$ cat config.mk
export PLATFORM = asap7
export DESIGN_NAME = fifo_param
export DESIGN_NICKNAME = d
export VERILOG_FILES = /design/src/rtl/fifo_param_pkg.sv /design/src/rtl/fifo_mem.sv /design/src/rtl/fifo_param.sv
export SDC_FILE = /design/constraint.sdc
export NUM_CORES = 1
export LEC_CHECK = 0
export BUFFER_PORTS_ARGS = -buffer_cell BUFx4_ASAP7_75t_R
export CAP_MARGIN = 20
export CORE_ASPECT_RATIO = 1.4
export CORE_MARGIN = 1
export CORE_UTILIZATION = 45
export CORNER = BC
export CTS_BUF_LIST = BUFx4_ASAP7_75t_R BUFx8_ASAP7_75t_R
export DETAILED_ROUTE_END_ITERATION = 8
export GPL_TIMING_DRIVEN = 0
export SYNTH_ARGS = -nofsm -noshare
export SYNTH_HDL_FRONTEND = slang
export SYNTH_SLANG_ARGS = --single-unit
$ cat constraint.sdc
# times in ps, capacitances in fF
create_clock -name clk -period 220 [get_ports clk]
set_clock_uncertainty 20 [all_clocks]
set_input_delay 44 -clock clk [delete_from_list [all_inputs] [get_ports clk]]
set_output_delay 44 -clock clk [all_outputs]
set_load 5 [all_outputs]
$ cat src/rtl/fifo_param_pkg.sv
// Shared defaults for the parametrised FIFO: default geometry and the count-width rule.
// The FIFO_ERR_STICKY_EN macro selects a sticky error flag instead of the one-cycle pulse.
package fifo_param_pkg;

  localparam int DEF_WORD_SIZE = 6;
  localparam int DEF_MEM_SIZE  = 8;

  // Occupancy must represent 0..MEM_SIZE inclusive, hence one bit wider than a pointer.
  function automatic int cnt_width(input int mem_size);
    return $clog2(mem_size) + 1;
  endfunction

endpackage

$ cat src/rtl/fifo_mem.sv
// MEM_SIZE x WORD_SIZE dual-port RAM: synchronous write, registered synchronous read.
// The read register clears on reset and holds its value when no read is issued.
module fifo_mem
  import fifo_param_pkg::*;
#(
  parameter int WORD_SIZE = DEF_WORD_SIZE,
  parameter int MEM_SIZE  = DEF_MEM_SIZE,
  parameter int PTR_L     = $clog2(MEM_SIZE)
) (
  input  logic                 clk,
  input  logic                 reset_L,
  input  logic                 wr_en,
  input  logic [PTR_L-1:0]     wr_addr,
  input  logic [WORD_SIZE-1:0] wr_data,
  input  logic                 rd_en,
  input  logic [PTR_L-1:0]     rd_addr,
  output logic [WORD_SIZE-1:0] rd_data
);

  logic [WORD_SIZE-1:0] mem [MEM_SIZE];

  // Storage is deliberately left out of reset.
  always_ff @(posedge clk) begin
    if (wr_en) begin
      mem[wr_addr] <= wr_data;
    end
  end

  // A read and write to the same address on one edge returns the old word.
  always_ff @(posedge clk or negedge reset_L) begin
    if (!reset_L) begin
      rd_data <= '0;
    end else if (rd_en) begin
      rd_data <= mem[rd_addr];
    end
  end

endmodule

$ cat src/rtl/fifo_param.sv
// Parametrised single-clock FIFO with occupancy count, read-valid strobe and threshold flags.
// Define FIFO_ERR_STICKY_EN to make the overflow/underflow error flag sticky until reset.
module fifo_param
  import fifo_param_pkg::*;
#(
  parameter int WORD_SIZE = DEF_WORD_SIZE,
  parameter int MEM_SIZE  = DEF_MEM_SIZE,
  parameter int PTR_L     = $clog2(MEM_SIZE)
) (
  input  logic                 clk,
  input  logic                 reset_L,
  input  logic                 fifo_wr,
  input  logic                 fifo_rd,
  input  logic [WORD_SIZE-1:0] fifo_data_in,
  input  logic [PTR_L:0]       full_threshold,
  input  logic [PTR_L:0]       empty_threshold,
  output logic [WORD_SIZE-1:0] fifo_data_out,
  output logic                 fifo_valid,
  output logic [PTR_L:0]       fifo_count,
  output logic                 fifo_full,
  output logic                 fifo_empty,
  output logic                 almost_full,
  output logic                 almost_empty,
  output logic                 error
);

  localparam int CNT_W = PTR_L + 1;
  localparam logic [CNT_W-1:0] FULL_CNT = CNT_W'(MEM_SIZE);

  logic [PTR_L-1:0] wr_ptr;
  logic [PTR_L-1:0] rd_ptr;
  logic [CNT_W-1:0] count;
  logic             wr_ok;
  logic             rd_ok;
  logic             overflow;
  logic             underflow;

  // Handshake: a write is taken when fifo_wr is high and there is room or a read frees a slot
  // on the same edge; a read is taken when fifo_rd is high and the FIFO is not empty. Taken
  // reads present their word on fifo_data_out with fifo_valid high one cycle later.
  always_comb begin
    wr_ok     = fifo_wr & (~fifo_full | fifo_rd);
    rd_ok     = fifo_rd & ~fifo_empty;
    overflow  = fifo_wr & fifo_full & ~fifo_rd;
    underflow = fifo_rd & fifo_empty;
  end

  always_ff @(posedge clk or negedge reset_L) begin
    if (!reset_L) begin
      wr_ptr     <= '0;
      rd_ptr     <= '0;
      count      <= '0;
      fifo_valid <= 1'b0;
    end else begin
      if (wr_ok) begin
        wr_ptr <= wr_ptr + 1'b1;
      end
      if (rd_ok) begin
        rd_ptr <= rd_ptr + 1'b1;
      end
      count      <= count + CNT_W'(wr_ok) - CNT_W'(rd_ok);
      fifo_valid <= rd_ok;
    end
  end

  always_ff @(posedge clk or negedge reset_L) begin
    if (!reset_L) begin
      error <= 1'b0;
    end else begin
`ifdef FIFO_ERR_STICKY_EN
      error <= error | overflow | underflow;
`else
      error <= overflow | underflow;
`endif
    end
  end

  // Flags decode the registered count so they move on the same edge as fifo_count.
  always_comb begin
    fifo_count   = count;
    fifo_full    = (count == FULL_CNT);
    fifo_empty   = (count == '0);
    almost_full  = (count >= full_threshold);
    almost_empty = (count <= empty_threshold);
  end

  fifo_mem #(
    .WORD_SIZE (WORD_SIZE),
    .MEM_SIZE  (MEM_SIZE),
    .PTR_L     (PTR_L)
  ) u_mem (
    .clk     (clk),
    .reset_L (reset_L),
    .wr_en   (wr_ok),
    .wr_addr (wr_ptr),
    .wr_data (fifo_data_in),
    .rd_en   (rd_ok),
    .rd_addr (rd_ptr),
    .rd_data (fifo_data_out)
  );

endmodule
Word-level counts from Yosys, hierarchy flattened. Memory sizes are Yosys's and may differ from the RTL's. A register that Yosys moved wholly into a read port is not among the register bits. Index checks and enable logic that the tools add are counted.

Bits of input ports: 18. Bits in registers: 12. Logic and storage cells: 27. Memories: 1. Memory bits (writable): 48. Output and inout bits: 16.

Memories: u_mem.mem (words 8, width 6, rd ports 1, clocked after Yosys merged registers in 1, write ports 1, line fifo_mem.sv:20) `logic [WORD_SIZE-1:0] mem [MEM_SIZE];`.

Eq/ne operators: 1. Bitwise logic cells: 10. Multiplexer cells: 2. Magnitude comparators: 2. Reductions and logical operators: 2. $add $sub $neg: 4.

Operator list (count): $add 3x1->3 const B (2); $and 1x1->1 (5); $add 4x1->4 (1); $eq 4x4->1 const B (1); $ge 4x4->1 (1); $le 4x4->1 (1); $logic_not 4->1 (1); $sub 4x1->4 (1); $not 1->1 (3); $mux 1 (2); $or 1x1->1 (2); $logic_not 1->1 (1).

Depth between registers and ports, before layout.
Depth after elaboration: 6. Mapped depth: 8. Depth with buffers taken out: 4.

Modules after synthesis. From an unflattened synthesis, not the netlist that was laid out.

Cell total of the unflattened synthesis: 343. Area total of the unflattened synthesis: 49.033 um^2.

By module, submodules not included: fifo_mem (times used 1, cells an instance 261, sequential area each 16.271 um^2, area each 36.785 um^2); fifo_param (times used 1, cells an instance 82, sequential area each 4.549 um^2, area each 12.247 um^2).

Worst setup path after synthesis. Ideal clock, no wire load.

Path kind: flip-flop to flip-flop. From: reg count[1] (netlist: fifo_count[1]). To: reg u_mem.rd_data[0] (read register of u_mem.mem). Buffers on the path: 4. Period minus slack after synthesis: 209.3 ps. Library setup time: 14.7 ps. Data required time: 185.3 ps. Data arrival time: 174.6 ps. Stages on the path, launching flop included: 8. Path slack: 10.7 ps. Path through: DFFASRHQNx1 > BUFx6f > AND4x1 > BUFx6f > OR2x2 > BUFx6f > BUFx12f > OA31x2.

Cells in the longest elaborated chain, start to end: 3.

RTL lines: start, declared (line fifo_param.sv:32) `logic [CNT_W-1:0] count;`; start signal, assigned (line fifo_param.sv:61) `count <= count + CNT_W'(wr_ok) - CNT_W'(rd_ok);`; $logic_not 4->1 (line fifo_param.sv:82) `fifo_empty = (count == '0);`; named net fifo_empty (line fifo_param.sv:21) `output logic fifo_empty,`; $not 1->1 (line fifo_param.sv:43) `rd_ok = fifo_rd & ~fifo_empty;`; $and 1x1->1 (line fifo_param.sv:43); end, declared (line fifo_mem.sv:17) `output logic [WORD_SIZE-1:0] rd_data`.

The timed path passes the listed nets, and every way through them passes these cells. A chain may end at the register's enable or synchronous reset.

Final worst setup path.
From: reg count[0] (netlist: fifo_count[0]). To: out almost_empty.

Cells in the longest elaborated chain, start to end: 1.

RTL lines: $le 4x4->1 (line fifo_param.sv:84) `almost_empty = (count <= empty_threshold);`; end, declared (line fifo_param.sv:23) `output logic almost_empty,`.

Every way passes these cells.

==> metrics.cfg <==
[clocking]
cts_htree_levels=3
clk_pin_slew_ps=17
cts_tree=done
clockBufferDepth=2
cts_sinks=66
clk_latency_ps=46
cts-root-buf=BUFx4
cts_buffers=9

[yosys]
synth.top_cell.area_share=0.2844
synth_top_area_cell=DFFHQNx1
netlist_area_um2=49.22
yosysSeqAreaShare=0.4230
yosys_most_used_dff=DFFHQNx1
async_reset_ff_frac=0.2727
yosys_warnings=1
syn_inst=388
syn_avg_cell_area_um2=0.1269
ys_types=30
ys_ff_latch=66
synthTopCellsByArea=DFFHQNx1 (28%), DFFASRHQNx1 (14%), AO21x1 (13%)

[worst_setup_path]
slowest_delay_ps=44
start_kind=flip-flop
slowest_stage=DFFASRHQNx1
crit_chain=BUFx6f > OR2x2 > MAJx2 > MAJx2 > MAJx2 > BUFx6f
crit_path_max_fanout=4
r2r-start=fifo_count[1]
cp_data_required_time_ps=156
critical_path.endpoint_type=output port
critPathMostFrequentCell=MAJx2
r2r_slack_ps=-20
crit_type=flip-flop to output port
r2r_end=wr_ptr[1]
crit_arrival_ps=193
r2r_cells=9

[layout]
nNetsFinal=492
multi_input_area_um2=24.01
post-route-util=0.5800
drive_above_1_share=0.3264
area_growth_pct=26.01
diodes=0
nFillCells=590
fin_cells=568
register_area_um2=20.82

[detailed_routing]
wl_m3_um=571
dr.pass1.iters=4
wl_m4_um=77
vias_per_cell=6.215
postRouteAntennaNets=0
drc_errors=0
vias=3530
wl_mm=1.058
dr.first_iter.drc_count=106
wirelength_m2_um=390
wl_per_cell_um=1.863

[sta]
fmax_ghz=3.890
finalSetupViolCount=62
grt_setup_unrepaired=true
min_period_ps=257.1
tightest_slew_ps=63.12
fin_crit_sh=1.169
timing.slew.headroom=0.8027
setup_ws_ps=-37.09
finalHoldViolations=0
holdWs_ps=2.920
final.setup.tns_ps=-739.8
slew_viol_final=0

[placed_design]
io_buffers=32
pre_cts_ws_ps=-4.618
dp_cells=527
gp_congestion=0.5431
dpl.hpwl_um=756.4

[global_route]
grt_pass1_wl_mm=1.618
overflow=0
grt_pass1_vias=3217
grt_max_degree=19
grt.total_usage=0.08220

[floorplanning]
dieArea_um2=155.8
die_x_um=10.84
fp.dieH_um=14.38
ios=34
rows=45
core_um2=106.9
start_util=0.4603

[worst_hold_path]
hold_path_depth=2
hold_start=fifo_data_in[5]
hold_end=u_mem.mem[0][5]
worstHoldPathType=input port to flip-flop

[power_and_ir_drop]
peakVddDrop_mv=8.339
power_density_mw_per_mm2=43990
leakagePower_nw=38.25

[flow_run]
maxCapViolations=0

[run_status]
status=complete, but fails checks
violations=negative setup slack

-- worst max-delay path, delay by kind of cell (launching register included) --
family                   cells  cell delay, ps
flip-flops                   1              44
AND/OR/NAND/NOR              1              16
buffers and inverters        2              31
adder cells (fa/ha/maj)      3              55
-- area by class of cell --
| type | instances | share of cell area |
|---|---|---|
| Clock buffer | 14 | 0.02539 |
| Timing Repair Buffer | 58 | 0.1086 |
| Multi-Input combinational cell | 233 | 0.3872 |
| Clock inverter | 2 | 0.002116 |
| Tie cell | 18 | 0.01269 |
| Tap cell | 90 | 0.04231 |
| Sequential cell | 66 | 0.3357 |
| Buffer | 23 | 0.04067 |
| Inverter | 64 | 0.04537 |
-- flip-flops by register name, summed over array words and instances (netlist names) --
register       flops
u_mem.mem         48
rd_ptr             3
fifo_valid         1
error              1
wr_ptr             3
u_mem.rd_data      6
fifo_count         4
-- what timing repair did --
action                                 in CTS  in global routing
resized for setup                          31                 32
endpoints found under the hold margin      18                  0
hold buffers                                2                  0
setup endpoints to repair                   5                 69
gates cloned                                0                  4
pin swaps                                  21                 14
setup buffers                              10                 11
-- cells in the final DEF (no fill, tap or decap), drive strengths merged, types with 5 or more instances in the layout --
master     netlist  routed
MAJ              5       5
TIEHI            1      18
AO21            74      74
INV             64      66
AND4             7       7
AND3            45      45
OA211           12      12
XNOR2            6       6
AND2             7       7
DFFASRHQN       18      18
DFFHQN          48      48
NOR2            24      24
OA31             8       8
BUF             24      95
NAND2           27      27
-- cells by family after synthesis --
family,synth area share
adder cells (fa/ha/maj),0.01748
XOR/XNOR,0.02340
other,0.0008886
AND/OR/NAND/NOR,0.2162
AO/OA/AOI/OAI,0.2142
buffers and inverters,0.1049
flip-flops,0.4230
-- synth_stat cells (4+ instances only) --
cell type,number
MAJx2,5
BUFx2,16
AND2x2,7
OA211x2,12
BUFx6f,5
DFFHQNx1,48
INVx1,64
NAND2x1,27
OR3x1,4
XNOR2x2,5
AND3x1,45
OAI21x1,4
OA31x2,8
AND4x1,7
NOR2x1,24
AO21x1,74
DFFASRHQNx1,18
-- power by group --
part | internal (mW) | switching, mW
combinational | 0.742 | 0.697
clock | 0.174 | 0.160
sequential | 0.833 | 0.123
-- how the worst max path moves through the flow --
stage,startpoint,end,slack [ps],cells after the start
4_1_cts,fifo_count[0],almost_empty,-38,6
5_1_grt,fifo_count[0],almost_empty,-43,6
6_report,fifo_count[0],almost_empty,-37,6
3_3_place_gp,fifo_count[1],almost_full,-4,6
2_1_floorplan,fifo_count[1],u_mem.rd_data[0],11,7
3_5_place_dp,fifo_count[1],almost_full,-5,6
-- layer usage --
metal | part of all wire | global-route usage | up-vias
M7 | 0 | 0 | -
M6 | 0 | 0 | 0
M5 | 0.017 | 0.02139 | 0
M4 | 0.073 | 0.02257 | 17
M3 | 0.54 | 0.1771 | 183
M2 | 0.37 | 0.1763 | 1912
M1 | - | - | 1418
-- per-stage QoR --
stage	total power, mW	instance area (µm²)
finish	2.728	62.02
global route	2.811	62.02
CTS	2.647	59.46
detailed placement	2.253	55.86
global placement	2.246	55.86
floorplan	2.040	49.97
No activity file was read; power rests on OpenSTA's default activity.
